**src/rtl/fft_pkg.sv**
```systemverilog
// Shared FFT control definitions: default geometry, sequencer states, twiddle address helper.
// Pure declarations; no timing or flow-control behaviour of its own.
package fft_pkg;

    localparam int DEF_DATA_NUM_LOG2 = 8;
    localparam int DEF_HALF_N        = 1 << (DEF_DATA_NUM_LOG2 - 1);
    localparam int DEF_STAGE_W       = 3;

    typedef enum logic [1:0] {
        ST_IDLE  = 2'd0,
        ST_RUN   = 2'd1,
        ST_DRAIN = 2'd2
    } seq_state_t;

    // Stage s keeps the low s bits of the butterfly index and scales them up so
    // the twiddle exponent steps by N/2^(s+1) with period 2^s.
    function automatic logic [31:0] stage_addr(
        input logic [31:0] bfly,
        input logic [31:0] stage,
        input logic [31:0] num_stages
    );
        logic [31:0] mask;
        mask = (32'd1 << stage) - 32'd1;
        return (bfly & mask) << (num_stages - 32'd1 - stage);
    endfunction

endpackage

```
**src/rtl/tf_valid_delay.sv**
```systemverilog
// Fixed-depth shift register aligning issue tags with twiddle ROM read data.
// Latency LAT cycles; shifts every cycle, no backpressure (stall only creates bubbles upstream).
module tf_valid_delay #(
    parameter int LAT = 1,
    parameter int W   = 4
) (
    input  logic         clk,
    input  logic         rst,
    input  logic [W-1:0] din,
    output logic [W-1:0] dout
);

    logic [W-1:0] pipe [LAT];

    always_ff @(posedge clk) begin
        if (!rst) begin
            for (int i = 0; i < LAT; i++) begin
                pipe[i] <= '0;
            end
        end else begin
            pipe[0] <= din;
            for (int i = 1; i < LAT; i++) begin
                pipe[i] <= pipe[i-1];
            end
        end
    end

    assign dout = pipe[LAT-1];

endmodule

```
**src/rtl/tf_stage_sequencer.sv**
```systemverilog
// Stage-aware twiddle ROM read sequencer for one radix-2 FFT frame (S*N/2 reads).
// First read the cycle after start; tags/valid trail reads by ROM_LAT; stall holds issue only.
module tf_stage_sequencer
    import fft_pkg::*;
#(
    parameter int DATA_NUM_LOG2 = DEF_DATA_NUM_LOG2,
    parameter int TF_ADDR_LEN   = DEF_DATA_NUM_LOG2 - 1,
    parameter int STAGE_W       = DEF_STAGE_W,
    parameter int ROM_LAT       = 1
) (
    input  logic                   clk,
    input  logic                   rst,
    input  logic                   start,
    input  logic                   stall,
    output logic                   busy,
    output logic [TF_ADDR_LEN-1:0] tf_addr,
    output logic                   tf_en,
    output logic                   tf_valid,
    output logic [STAGE_W-1:0]     tf_stage,
    output logic                   tf_stage_last,
    output logic                   frame_done
);

    localparam int HALF_N = 1 << (DATA_NUM_LOG2 - 1);
    localparam logic [TF_ADDR_LEN-1:0] BFLY_LAST  = TF_ADDR_LEN'(HALF_N - 1);
    localparam logic [STAGE_W-1:0]     STAGE_LAST = STAGE_W'(DATA_NUM_LOG2 - 1);
    localparam int TAG_W = STAGE_W + 3;

    seq_state_t               state_q, state_d;
    logic [STAGE_W-1:0]       stage_q, stage_d;
    logic [TF_ADDR_LEN-1:0]   bfly_q, bfly_d;
    logic                     issue_stage_last;
    logic                     issue_frame_last;
    logic [TAG_W-1:0]         tag_in;
    logic [TAG_W-1:0]         tag_out;

    always_ff @(posedge clk) begin
        if (!rst) begin
            state_q <= ST_IDLE;
            stage_q <= '0;
            bfly_q  <= '0;
        end else begin
            state_q <= state_d;
            stage_q <= stage_d;
            bfly_q  <= bfly_d;
        end
    end

    always_comb begin
        state_d          = state_q;
        stage_d          = stage_q;
        bfly_d           = bfly_q;
        tf_en            = 1'b0;
        issue_stage_last = 1'b0;
        issue_frame_last = 1'b0;
        case (state_q)
            ST_IDLE: begin
                if (start) begin
                    state_d = ST_RUN;
                    stage_d = '0;
                    bfly_d  = '0;
                end
            end
            ST_RUN: begin
                if (!stall) begin
                    tf_en = 1'b1;
                    if (bfly_q == BFLY_LAST) begin
                        bfly_d           = '0;
                        issue_stage_last = 1'b1;
                        if (stage_q == STAGE_LAST) begin
                            issue_frame_last = 1'b1;
                            stage_d          = '0;
                            state_d          = ST_DRAIN;
                        end else begin
                            stage_d = stage_q + STAGE_W'(1);
                        end
                    end else begin
                        bfly_d = bfly_q + TF_ADDR_LEN'(1);
                    end
                end
            end
            ST_DRAIN: begin
                // The final read's tag leaving the delay line marks the end of the frame.
                if (frame_done) begin
                    state_d = ST_IDLE;
                end
            end
            default: begin
                state_d = ST_IDLE;
            end
        endcase
    end

    assign busy    = (state_q != ST_IDLE);
    assign tf_addr = TF_ADDR_LEN'(stage_addr(32'(bfly_q), 32'(stage_q), 32'(DATA_NUM_LOG2)));
    assign tag_in  = {tf_en, stage_q, issue_stage_last, issue_frame_last};

    tf_valid_delay #(
        .LAT (ROM_LAT),
        .W   (TAG_W)
    ) u_valid_delay (
        .clk  (clk),
        .rst  (rst),
        .din  (tag_in),
        .dout (tag_out)
    );

    assign {tf_valid, tf_stage, tf_stage_last, frame_done} = tag_out;

endmodule

```
**config.mk**
```make
export PLATFORM = ihp-sg13g2
export DESIGN_NAME = tf_stage_sequencer
export DESIGN_NICKNAME = d
export VERILOG_FILES = /design/src/rtl/fft_pkg.sv /design/src/rtl/tf_valid_delay.sv /design/src/rtl/tf_stage_sequencer.sv
export SDC_FILE = /design/constraint.sdc
export NUM_CORES = 1
export LEC_CHECK = 0
export ABC_AREA = 0
export ABC_CLOCK_PERIOD_IN_PS = 900
export BUFFER_PORTS_ARGS = -buffer_cell sg13g2_buf_2
export CAP_MARGIN = 20
export CORE_AREA = 18 18 101 104
export DETAILED_ROUTE_END_ITERATION = 16
export DIE_AREA = 0 0 119 122
export PLACE_DENSITY = 0.52
export SYNTH_ARGS = -nofsm -noshare
export SYNTH_HDL_FRONTEND = slang
export SYNTH_SLANG_ARGS = --single-unit
```
**constraint.sdc**
```tcl
create_clock -name clk -period 0.9 [get_ports clk]
set_input_delay 0.09 -clock clk [delete_from_list [all_inputs] [get_ports clk]]
set_output_delay 0.09 -clock clk [all_outputs]
set_load 0.05 [all_outputs]
```
==> reports/qor.log, run 1 <==
qor: global_routing.grt_pass1_wl 6.63 mm
qor: die.floorplan.core_area 6870 um2
qor: clock_network.cts.htree.levels 2
qor: global_routing.grt_max_degree 8
qor: worst_hold_path.min-delay-path-class in2reg
qor: place.number_of_port_buffers 18
qor: clock_network.tritoncts_clock_tree built
qor: final_layout.area_delta_synth_final 50.0%
qor: synthesis.leading_register_cell_type_out_of_synthesis sg13g2_dfrbpq_1
qor: timing.maximum_clock_rate 977 MHz
qor: final_layout.multiInputGateArea 1050 um2
qor: die.chipWidth 119 um
qor: die.fp-row-count 22
qor: place.hpwl 2.98 mm
qor: critical_path.critPathCaptureType output port
qor: synthesis.dominant_cell_by_count_in_the_synthesized_netlist sg13g2_dfrbpq_1
qor: synthesis.synth_sequential_area_ratio 44.6%
qor: global_routing.number_of_global_route_vias_before_repair 1088
qor: final_layout.final_net_count 212
qor: timing.post-route-worst-setup-slack -0.124 ns
qor: place.place.gp.congestion 0.451
qor: die.dieHeight 122 um
qor: critical_path.cp-start-kind register
qor: clock_network.clock_latency 0.19 ns
qor: synthesis.synth-warning-count 1
qor: clock_network.clkSlewWorstSetupHoldPaths 0.04 ns
qor: route.dr_wl_metal4 70 um
qor: critical_path.crit_path_cell_trace buf_8 > mux4_1 > nor2_2 > a21oi_2 > buf_8
qor: timing.tightestPinTransition 0.163 ns
qor: timing.setup_total_negative_slack -0.829 ns
qor: synthesis.yosys_register_bits 18
qor: power_and_ir_drop.cellPowerDensity 550 nW/um2
qor: final_layout.post-route-util 43.2%
qor: critical_path.timing.critical_path.slowest_cell_delay 0.24 ns
qor: place.detailedPlace.worstSlack -0.0135 ns
qor: outcome.failed_checks negative setup slack
qor: route.ant_nets 0
qor: critical_path.critPathMostFrequentCell sg13g2_buf_8
qor: route.drt_iter0_markers 57
qor: synthesis.synth.top_cells.by_area sg13g2_dfrbpq_1, sg13g2_o21ai_1, sg13g2_a21oi_1
qor: timing.setup_viol 14
qor: die.floorplan.tapcells 0
qor: clock_network.clock-sinks 18
qor: route.post_route_wl 4.24 mm
qor: final_layout.insertedDiodeCount 0
qor: synthesis.synthTopCellsByCount sg13g2_dfrbpq_1, sg13g2_o21ai_1, sg13g2_a21oi_1, sg13g2_nor2_1
qor: route.dr_total_vias 1093
qor: die.io_pins 19
qor: die.die_area 14500 um2
qor: global_routing.grt_use_total 4.17%
qor: route.metal3WireLength 1.64 mm
qor: synthesis.netlist.area_leader.share 44.6%
qor: outcome.run_status finished with violations
qor: power_and_ir_drop.vdd_ir_drop_max 3900 uV
qor: critical_path.cp_max_fo 6
qor: timing.slew_viol_final 0
qor: timing.finalWorstPathRequiredPeriod 1.02 ns
qor: synthesis.syn_area_per_cell 15.6 um2
qor: route.wl_metal2 2.53 mm
qor: timing.timing.hold.ws 0.0940 ns
qor: timing.final_min_period_over_clock_period 114%
qor: final_layout.seq_area 900 um2
qor: clock_network.clk_root_buffer_cell sg13g2_buf_4
qor: power_and_ir_drop.leakage_power 265 nW
qor: final_layout.post_route_cells_drive_above_1_share 40.9%
qor: timing.final-hold-violation-count 0
qor: timing.fanout_violations 0
qor: route.post-route-drc-count 0
qor: critical_path.criticalPathCategory reg2out
qor: critical_path.worst_ep_required_time 0.81 ns
qor: route.wl_per_cell 20.4 um
qor: critical_path.worst_ep_arrival_time 0.93 ns
qor: synthesis.synthesis.instances 127
qor: clock_network.clock_path_buffers 2
qor: die.initial_core_util 28.8%
qor: route.detail_route.vias_per_cell 5.25
qor: flow_run.max_capacitance_violation_total 0
qor: global_routing.initial_antenna_violation_count 0
qor: synthesis.netlist_area 1980 um2
qor: timing.setup_repair_after_global_routing_missed_its_margin yes
qor: global_routing.grt_overflow_total 0
qor: timing.clk_skew 0.00545 ns
qor: critical_path.critical_path.slowest_cell sg13g2_mux4_1
qor: synthesis.synth.lib_cells_used.distinct 31
qor: clock_network.numCtsBuffers 5
qor: route.drtPass1Iterations 4
qor: synthesis.yosys.area.top_type sg13g2_dfrbpq_1
qor: final_layout.fillCellCount 422
qor: timing.slew_headroom 93.5%
## routing by layer
| layer | part of all wire, % | vias up | track usage (%) |
|---|---|---|---|
| Metal1 | - | 606 | - |
| Metal5 | 0 | - | 0 |
| Metal3 | 39 | 12 | 6.19 |
| Metal4 | 1.7 | 0 | 0 |
| Metal2 | 60 | 475 | 11.2 |
## per-stage QoR
stage | instances | cell area, um2 | total power (W)
floorplan | 144 | 2120 | 0.00117
global placement | 180 | 2410 | 0.00121
detailed placement | 180 | 2410 | 0.00121
CTS | 201 | 2800 | 0.00163
global route | 208 | 2970 | 0.00169
finish | 208 | 2970 | 0.00163
## worst max-delay path: cells and delay by family (launching register included)
family / cells / cell delay (ns)
AO/OA/AOI/OAI: 1 / 0.05
buffers and inverters: 2 / 0.20
flip-flops: 1 / 0.20
multiplexers: 1 / 0.24
AND/OR/NAND/NOR: 1 / 0.07
## power by group
part | switching, W | total, W | internal, W
Combinational | 0.0000796 | 0.000136 | 0.0000559
Clock | 0.000186 | 0.000397 | 0.000211
Sequential | 0.00000517 | 0.00110 | 0.00109
## layout by cell type, fill, tap and decap left out, drive strengths merged
cell type  netlist  layout
buf              6      68
tiehi            1      18
dfrbpq          18      18
o21ai           14      14
a21oi           13      13
nor2            13      13
inv             10      12
nand2            9       9
nand3            5       5
nor3             5       5
nand2b           5       5
and2             5       5
nand3b           4       4
nand4            4       4
nor2b            2       2
mux4             2       2
a21o             2       2
and4             2       2
or4              2       2
and3             1       1
a22oi            1       1
mux2             1       1
or2              1       1
nor4             1       1
## final timing paths
kind / from / endpoint / cells past startpoint / slack, ns
max: stage_q[0]$_SDFFE_PN0P_ / tf_addr[6] / 5 / -0.12
min: rst / state_q[0]$_SDFFE_PN0P_ / 3 / 0.09
max reg2reg: bfly_q[2]$_SDFFE_PN0P_ / stage_q[0]$_SDFFE_PN0P_ / 6 / -0.05
min reg2reg: bfly_q[5]$_SDFFE_PN0P_ / bfly_q[5]$_SDFFE_PN0P_ / 2 / 0.34
## layout make-up
class                      instances  share of cell area [%]
multi-input combinational         92                    35.3
sequential                        18                    30.3
timing repair buffer              63                    24.8
tie                               18                    4.40
clock buffer                       5                    2.45
inverter                          10                    2.39
clock inverter                     2                   0.367
## state kept, by name, indices dropped and copies added, names as in the netlist
| signal | count |
|---|---|
| bfly_q | 7 |
| stage_q | 3 |
| state_q | 2 |
| u_valid_delay.pipe | 6 |
## kinds of logic (layout without fill, tap and decap cells)
group | count (synthesis) | in the layout | share of synthesized area (%)
AOI/OAI and AO/OA | 30 | 30 | 14.2
buffers and inverters | 16 | 80 | 7.61
DFF | 18 | 18 | 44.6
muxes | 3 | 3 | 4.86
other | 1 | 18 | 0.367
and+or+nand+nor | 59 | 59 | 28.3
## timing repair
| item | 4_1_cts | 5_1_grt |
|---|---|---|
| hold buffers | 0 | 0 |
| resized for setup | 43 | 24 |
| pin swaps | 11 | 16 |
| endpoints found under the setup margin | 14 | 22 |
| setup buffers | 14 | 7 |
Power figures use the tool's default switching activity.
==> run 2: changes to the inputs <==
Settings changed: ABC_AREA 0 to 1, CORE_AREA 18 18 101 104 to 25 25 106 109, DIE_AREA 0 0 119 122 to 0 0 131 134, PLACE_DENSITY 0.52 to 0.53.
==> run 2 against run 1 <==
Against the previous run: the flow still finishes with violations (negative setup slack); synthesized area down 3.1%; flip-flop and latch count unchanged; critical path depth unchanged; setup slack about the same; clock-buffer cell count up 1; final cell count up 13%.
==> reports/qor.log, run 2 <==
qor: power_and_ir_drop.netSwitchingFraction 33.8%
qor: critical_path.critical_path.reg2reg.endpoint stage_q[1]$_SDFFE_PN0P_
qor: global_routing.initial_antenna_violation_count 0
qor: timing.slew_viol_final 0
qor: critical_path.ff2ff_path_depth 8
qor: outcome.run_status finished with violations
qor: worst_hold_path.min-delay-path-class in2reg
qor: place.hpwl 3.42 mm
qor: critical_path.r2r_setup_slack -0.11 ns
qor: route.dr_total_vias 1156
qor: outcome.failed_checks negative setup slack
qor: die.io_pins 19
qor: route.wl_per_cell 19.7 um
qor: power_and_ir_drop.cellPowerDensity 1120 nW/um2
qor: clock_network.numCtsBuffers 5
qor: timing.timing.hold.ws 0.164 ns
qor: power_and_ir_drop.power.total 0.00330 W
qor: critical_path.timing.critical_path.slowest_cell_delay 0.22 ns
qor: die.floorplan.core_area 6360 um2
qor: critical_path.critical-path-top-delay-family buffers and inverters
qor: power_and_ir_drop.vdd_ir_drop_max 7410 uV
qor: critical_path.worst_ep_arrival_time 0.93 ns
qor: timing.maximum_clock_rate 977 MHz
qor: clock_network.tritoncts_clock_tree built
qor: synthesis.netlist.area_leader.share 46.0%
qor: final_layout.layout_top_registers bfly_q: 7 flops, u_valid_delay.pipe: 6 flops, stage_q: 3 flops
qor: synthesis.dominant_cell_by_count_in_the_synthesized_netlist sg13g2_nand2_1
qor: timing.final_min_period_over_clock_period 114%
qor: final_layout.post-route-util 46.3%
qor: synthesis.synthTopCellsByCount sg13g2_nand2_1, sg13g2_dfrbpq_1, sg13g2_inv_1, sg13g2_o21ai_1, sg13g2_nand3_1
qor: final_layout.post_route_cells_drive_above_1_share 35.9%
qor: critical_path.worst_ep_required_time 0.81 ns
qor: final_layout.insertedDiodeCount 0
qor: final_layout.final_net_count 237
qor: flow_run.max_capacitance_violation_total 0
qor: die.initial_core_util 30.1%
qor: route.drtPass1Iterations 4
qor: final_layout.finalInstanceArea 2950 um2
qor: die.chipWidth 131 um
qor: critical_path.worstPathBufferInverterCount 3
qor: power_and_ir_drop.cellInternalPower 0.00219 W
qor: clock_network.clock_latency 0.19 ns
qor: clock_network.clk_root_buffer_cell sg13g2_buf_4
qor: route.post-route-drc-count 0
qor: synthesis.synth_sequential_area_ratio 46.0%
qor: place.number_of_port_buffers 18
qor: die.dieHeight 134 um
qor: critical_path.worstReg2RegStart bfly_q[1]$_SDFFE_PN0P_
qor: timing.slew_headroom 93.1%
qor: power_and_ir_drop.leakage_power 227 nW
qor: route.post_route_wl 4.61 mm
qor: power_and_ir_drop.power.net_switching 0.00112 W
qor: critical_path.crit_path_cell_trace buf_2 > mux2_1 > buf_1 > and2_1 > buf_8
qor: final_layout.largest_register_ff_count 7
qor: synthesis.netlist_area 1920 um2
qor: synthesis.synth-warning-count 1
qor: timing.final-hold-violation-count 0
qor: timing.setup_repair_after_global_routing_missed_its_margin yes
qor: timing.post-route-worst-setup-slack -0.123 ns
qor: route.detail_route.vias_per_cell 4.94
qor: critical_path.cp-startpoint stage_q[0]$_SDFFE_PN0P_
qor: critical_path.endpoint tf_addr[1]
qor: route.drt_iter0_markers 58
qor: timing.tightestPinTransition 0.173 ns
qor: final_layout.fillCellCount 417
qor: final_layout.seq_area 900 um2
qor: synthesis.yosys_register_bits 18
qor: final_layout.area_delta_synth_final 53.9%
qor: synthesis.leading_register_cell_type_out_of_synthesis sg13g2_dfrbpq_1
qor: synthesis.yosys.area.top_type sg13g2_dfrbpq_1
qor: clock_network.clock-sinks 18
qor: global_routing.grt_pass1_wl 7.24 mm
qor: timing.clk_skew 0.00996 ns
qor: synthesis.synthesis.instances 137
qor: final_layout.final_common_cell sg13g2_buf_1
qor: die.floorplan.tapcells 0
qor: synthesis.synth.lib_cells_used.distinct 27
qor: power_and_ir_drop.portion_of_total_power_attributed_to_the_clock_network 12.7%
qor: final_layout.multiInputGateArea 945 um2
qor: critical_path.criticalPathCategory reg2out
qor: critical_path.critical_path_cell_count 5
qor: die.fp-row-count 21
qor: die.die_area 17600 um2
qor: critical_path.cp-start-kind register
qor: place.placement.cell_area 2530 um2
qor: clock_network.clkSlewWorstSetupHoldPaths 0.04 ns
qor: global_routing.grt_use_total 3.67%
qor: synthesis.syn_area_per_cell 14.0 um2
qor: power_and_ir_drop.p_comb_share 46.5%
qor: global_routing.number_of_global_route_vias_before_repair 1204
qor: critical_path.critPathCaptureType output port
qor: timing.finalWorstPathRequiredPeriod 1.02 ns
qor: clock_network.clock_path_buffers 2
qor: final_layout.registers.top_by_ff_count bfly_q
qor: global_routing.grt_overflow_total 0
qor: critical_path.cp_max_fo 6
qor: critical_path.critical_path.slowest_cell sg13g2_dfrbpq_2
qor: timing.fanout_violations 0
qor: timing.setup_viol 18
qor: final_layout.layout.cells.most_common_list sg13g2_buf_1, sg13g2_buf_2, sg13g2_tiehi
qor: clock_network.cts.htree.levels 2
qor: power_and_ir_drop.seqPwrFrac 40.7%
qor: synthesis.synth.top_cells.by_area sg13g2_dfrbpq_1, sg13g2_nand2_1, sg13g2_o21ai_1
qor: place.place.gp.congestion 0.478
qor: route.ant_nets 0
qor: global_routing.grt_max_degree 9
[run 2: changes by cell type after synthesis, sizes merged, moves of 3 or more]
cell / change
buf: -3
nand4: -3
nand3: +6
inv: +11
nand2: +16
nor2: -3
nor2b: +3
and2: -3
nand2b: -4
[run 2: how the worst min path moves through the flow]
| stage | from | to | slack [ns] | depth (start not counted) |
|---|---|---|---|---|
| 2_1_floorplan | stall | u_valid_delay.pipe[0][5]$_SDFF_PN0_ | 0.23 | 3 |
| 3_3_place_gp | state_q[1]$_SDFFE_PN0P_ | state_q[1]$_SDFFE_PN0P_ | 0.32 | 2 |
| 3_5_place_dp | state_q[1]$_SDFFE_PN0P_ | state_q[1]$_SDFFE_PN0P_ | 0.31 | 2 |
| 4_1_cts | rst | u_valid_delay.pipe[0][5]$_SDFF_PN0_ | 0.17 | 4 |
| 5_1_grt | rst | u_valid_delay.pipe[0][5]$_SDFF_PN0_ | 0.18 | 4 |
| 6_report | rst | u_valid_delay.pipe[0][5]$_SDFF_PN0_ | 0.16 | 4 |
[run 2: area by class of cell]
| type | instances | share of cell area, % |
|---|---|---|
| multi-input cells | 94 | 32.1 |
| flip-flops and latches | 18 | 30.5 |
| repair buffers | 75 | 25.2 |
| tie cells | 18 | 4.43 |
| inverters | 21 | 4.68 |
| clock buffers | 6 | 2.71 |
| clock inverters | 2 | 0.369 |
[run 2: kinds of logic (layout without fill, tap and decap cells)]
logic type             count (synthesis)  after routing  synth area share, %
AOI/OAI and AO/OA                     28             28                 14.3
buffers and inverters                 24            104                 8.52
and+or+nand+nor                       65             65                 29.8
muxes                                  1              1                0.947
other                                  1             18                0.379
DFF                                   18             18                 46.0
[run 2: power by group through the flow]
stage / sequential [W] / clock (W) / combinational, W
2_1_floorplan: 0.00139 / 0 / 0.000741
3_3_place_gp: 0.00134 / 0 / 0.00120
3_5_place_dp: 0.00134 / 0 / 0.00121
4_1_cts: 0.00134 / 0.000436 / 0.00143
5_1_grt: 0.00135 / 0.000473 / 0.00167
6_report: 0.00135 / 0.000420 / 0.00154
[run 2: worst register-to-register path, stage delays in order (launching register included)]
cell,delay [ns]
sg13g2_dfrbpq_2,0.20
sg13g2_nand2_2,0.06
sg13g2_nor3_2,0.12
sg13g2_nand4_1,0.17
sg13g2_nand2_2,0.10
sg13g2_buf_2,0.09
sg13g2_nand3_1,0.08
sg13g2_nand2_1,0.05
sg13g2_nor2b_1,0.03
[run 2: per-layer routing]
metal / share of wire, % / vias to the layer above / wire length [um] / GRT usage, %
Metal5: 0 / - / 0 / 0
Metal4: 1.3 / 0 / 58 / 0
Metal3: 39 / 14 / 1810 / 5.40
Metal2: 59 / 502 / 2740 / 9.84
Metal1: - / 640 / - / -
[run 2: metrics by stage]
stage                     cells  setup TNS, ns  worst slack (ns)
after floorplan             154         -0.947            -0.131
after global placement      216         -0.453           -0.0891
after detailed placement    216         -0.562           -0.0896
after CTS                   233          -1.37            -0.155
after global routing        234          -2.74            -0.209
final                       234          -1.53            -0.123
[run 2: repair_timing]
action / 4_1_cts / 5_1_grt
pin swaps: 6 / 4
setup buffers: 10 / 1
hold buffers: 0 / 0
resized for setup: 41 / 19
hold endpoints to repair: 0 / 0
endpoints found under the setup margin: 20 / 21
==> run 3: changes to the inputs <==
Settings changed: CORE_AREA 25 25 106 109 to 18 18 99 102, CTS_BUF_LIST set to sg13g2_buf_8, DIE_AREA 0 0 131 134 to 0 0 117 120.
==> run 3 against run 2 <==
Against the previous run: the run still ends with negative setup slack unresolved; clock power is 55% higher; hold slack worse by 0.029 ns; sequential power hardly changed; final cell count is 2.1% higher; utilization is 2.4 points higher; via count is 3.8% higher; register-to-register slack better by 0.02 ns; flip-flop and latch count stayed put; clock-buffer cell count is 1 lower; routed wire length is 0.17% lower; total power is 15% higher; critical path type unchanged; largest cell class unchanged.
==> reports/qor.log, run 3 (synthesis results as in run 2) <==
qor: outcome.run_status finished with violations
qor: outcome.failed_checks negative setup slack
qor: global_routing.number_of_global_route_vias_before_repair 1168
qor: route.wl_per_cell 19.3 um
qor: critical_path.worst_ep_arrival_time 0.96 ns
qor: clock_network.clk_root_buffer_cell sg13g2_buf_8
qor: global_routing.grt_use_total 4.51%
qor: final_layout.final_net_count 242
qor: timing.clk_skew 0.00293 ns
qor: critical_path.criticalPathCategory reg2out
qor: critical_path.worstPathBufferInverterCount 3
qor: worst_hold_path.min-delay-path-class in2reg
qor: global_routing.initial_antenna_violation_count 0
qor: timing.setup_viol 20
qor: critical_path.cp-start-kind register
qor: die.floorplan.tapcells 0
qor: critical_path.critical-path-top-delay-family simple AND/OR/NAND/NOR gates
qor: critical_path.critical_path.slowest_cell sg13g2_dfrbpq_2
qor: clock_network.cts_hold_buf 0
qor: final_layout.final_common_cell sg13g2_buf_1
qor: global_routing.grt_overflow_total 0
qor: clock_network.tritoncts_clock_tree built
qor: route.drt_iter0_markers 73
qor: timing.maximum_clock_rate 949 MHz
qor: place.placed_cells 218
qor: final_layout.area_delta_synth_final 63.0%
qor: critical_path.worst_ep_required_time 0.81 ns
qor: route.ant_nets 0
qor: route.drtPass1Iterations 4
qor: critical_path.timing.critical_path.slowest_cell_delay 0.22 ns
qor: global_routing.grt_max_degree 7
qor: final_layout.largest_register_ff_count 7
qor: route.post-route-drc-count 0
qor: route.detail_route.vias_per_cell 5.02
qor: critical_path.cp_max_fo 4
qor: timing.setup_repair_after_global_routing_missed_its_margin yes
qor: power_and_ir_drop.cellPowerDensity 1220 nW/um2
qor: final_layout.final_cell_count_no_fill 239
qor: route.dr_total_vias 1200
qor: critical_path.critPathCaptureType output port
qor: critical_path.worstReg2RegStart bfly_q[1]$_SDFFE_PN0P_
qor: critical_path.cp-startpoint stage_q[1]$_SDFFE_PN0P_
qor: final_layout.layout.cells.most_common_list sg13g2_buf_1, sg13g2_buf_2, sg13g2_tiehi
qor: die.die_area 14000 um2
qor: final_layout.layout_top_registers bfly_q: 7 flops, u_valid_delay.pipe: 6 flops, stage_q: 3 flops
qor: final_layout.fillCellCount 393
qor: timing.tightestPinTransition 0.167 ns
qor: final_layout.registers.top_by_ff_count bfly_q
qor: die.chipWidth 117 um
qor: place.place.gp.congestion 0.490
qor: critical_path.crit_path_cell_trace buf_8 > inv_4 > nand2_2 > nand3_1 > nand3_1 > nand3_1 > nand2_2 > buf_8
qor: final_layout.insertedDiodeCount 0
qor: power_and_ir_drop.vdd_ir_drop_max 15600 uV
qor: final_layout.post-route-util 48.8%
qor: timing.fanout_violations 0
qor: place.number_of_port_buffers 18
qor: clock_network.clock_path_buffers 2
qor: clock_network.numCtsBuffers 5
qor: timing.final-hold-violation-count 0
qor: clock_network.clkSlewWorstSetupHoldPaths 0.03 ns
qor: timing.final_min_period_over_clock_period 117%
qor: timing.post-route-worst-setup-slack -0.154 ns
qor: timing.finalWorstPathRequiredPeriod 1.05 ns
qor: die.initial_core_util 29.9%
qor: power_and_ir_drop.leakage_power 226 nW
qor: die.dieHeight 120 um
qor: place.placement.cell_area 2540 um2
qor: worst_hold_path.hold_path_start rst
qor: timing.slew_headroom 93.3%
qor: die.fp-row-count 21
qor: global_routing.grt_pass1_wl 6.96 mm
qor: timing.slew_viol_final 0
qor: final_layout.finalInstanceArea 3120 um2
qor: route.post_route_wl 4.60 mm
qor: timing.setup_total_negative_slack -1.27 ns
qor: timing.timing.hold.ws 0.135 ns
qor: place.hpwl 3.48 mm
qor: critical_path.critPathMostFrequentCell sg13g2_nand3_1
qor: flow_run.max_capacitance_violation_total 0
qor: die.floorplan.core_area 6400 um2
qor: clock_network.cts.htree.levels 2
qor: die.io_pins 19
qor: clock_network.clock-sinks 18
qor: clock_network.clock_latency 0.14 ns
qor: final_layout.post_route_cells_drive_above_1_share 36.8%
[run 3: cell types whose count changed in the layout (fill, tap and decap cells not counted), moves of 2 or more]
cell and delta:
sg13g2_buf_8 +7, sg13g2_dfrbpq_2 -5, sg13g2_buf_4 -5, sg13g2_nand2_1 -3, sg13g2_nand2_2 +3, sg13g2_inv_4 +2
sg13g2_dfrbpq_1 +5
[run 3: final cells by class]
cell class | instances | area (um2) | share of cell area [%]
multi-input combinational | 94 | 969 | 31.0
sequential | 18 | 891 | 28.5
timing repair buffer | 80 | 851 | 27.3
inverter | 21 | 147 | 4.71
tie | 18 | 131 | 4.18
clock buffer | 5 | 118 | 3.78
clock inverter | 3 | 16.3 | 0.523
[run 3: tightest hold or removal path: cells and delay by family]
kind | cells | cell delay, ns
compound gates | 2 | 0.07
buf+inv | 1 | 0.08
[run 3: power breakdown]
| part | switching [W] | internal (W) |
|---|---|---|
| clock | 0.000232 | 0.000419 |
| sequential | 0.0000722 | 0.00128 |
| combinational | 0.000938 | 0.000868 |
| total | 0.00124 | 0.00257 |
[run 3: what timing repair did]
| action | in CTS | in global routing |
|---|---|---|
| pin swaps | 11 | 12 |
| endpoints found under the setup margin | 21 | 21 |
| setup buffers | 7 | 8 |
| endpoints found under the hold margin | 0 | 0 |
| gates resized for setup | 44 | 26 |
[run 3: path summary, 6_finish.rpt]
check        depth (start not counted)  slack (ns)                             endpoint
max                                  8       -0.15                           tf_addr[6]
min                                  3        0.13               bfly_q[0]$_SDFFE_PN0P_
max reg2reg                          7       -0.09  u_valid_delay.pipe[0][0]$_SDFF_PN0_
min reg2reg                          3        0.38  u_valid_delay.pipe[0][4]$_SDFF_PN0_
[run 3: metrics by stage]
step,total power [W],setup WS [ns]
6_report,0.00381,-0.154
2_1_floorplan,0.00213,-0.131
3_5_place_dp,0.00256,-0.116
4_1_cts,0.00355,-0.106
5_1_grt,0.00400,-0.202
3_3_place_gp,0.00253,-0.116
[run 3: per-layer routing]
| layer | GRT usage [%] | wire length, um | share of wire, % | vias up |
|---|---|---|---|---|
| Metal4 | 0 | 42 | 0.91 | 0 |
| Metal3 | 6.83 | 1860 | 40 | 20 |
| Metal1 | - | - | - | 649 |
| Metal5 | 0 | 0 | 0 | - |
| Metal2 | 11.9 | 2710 | 59 | 531 |
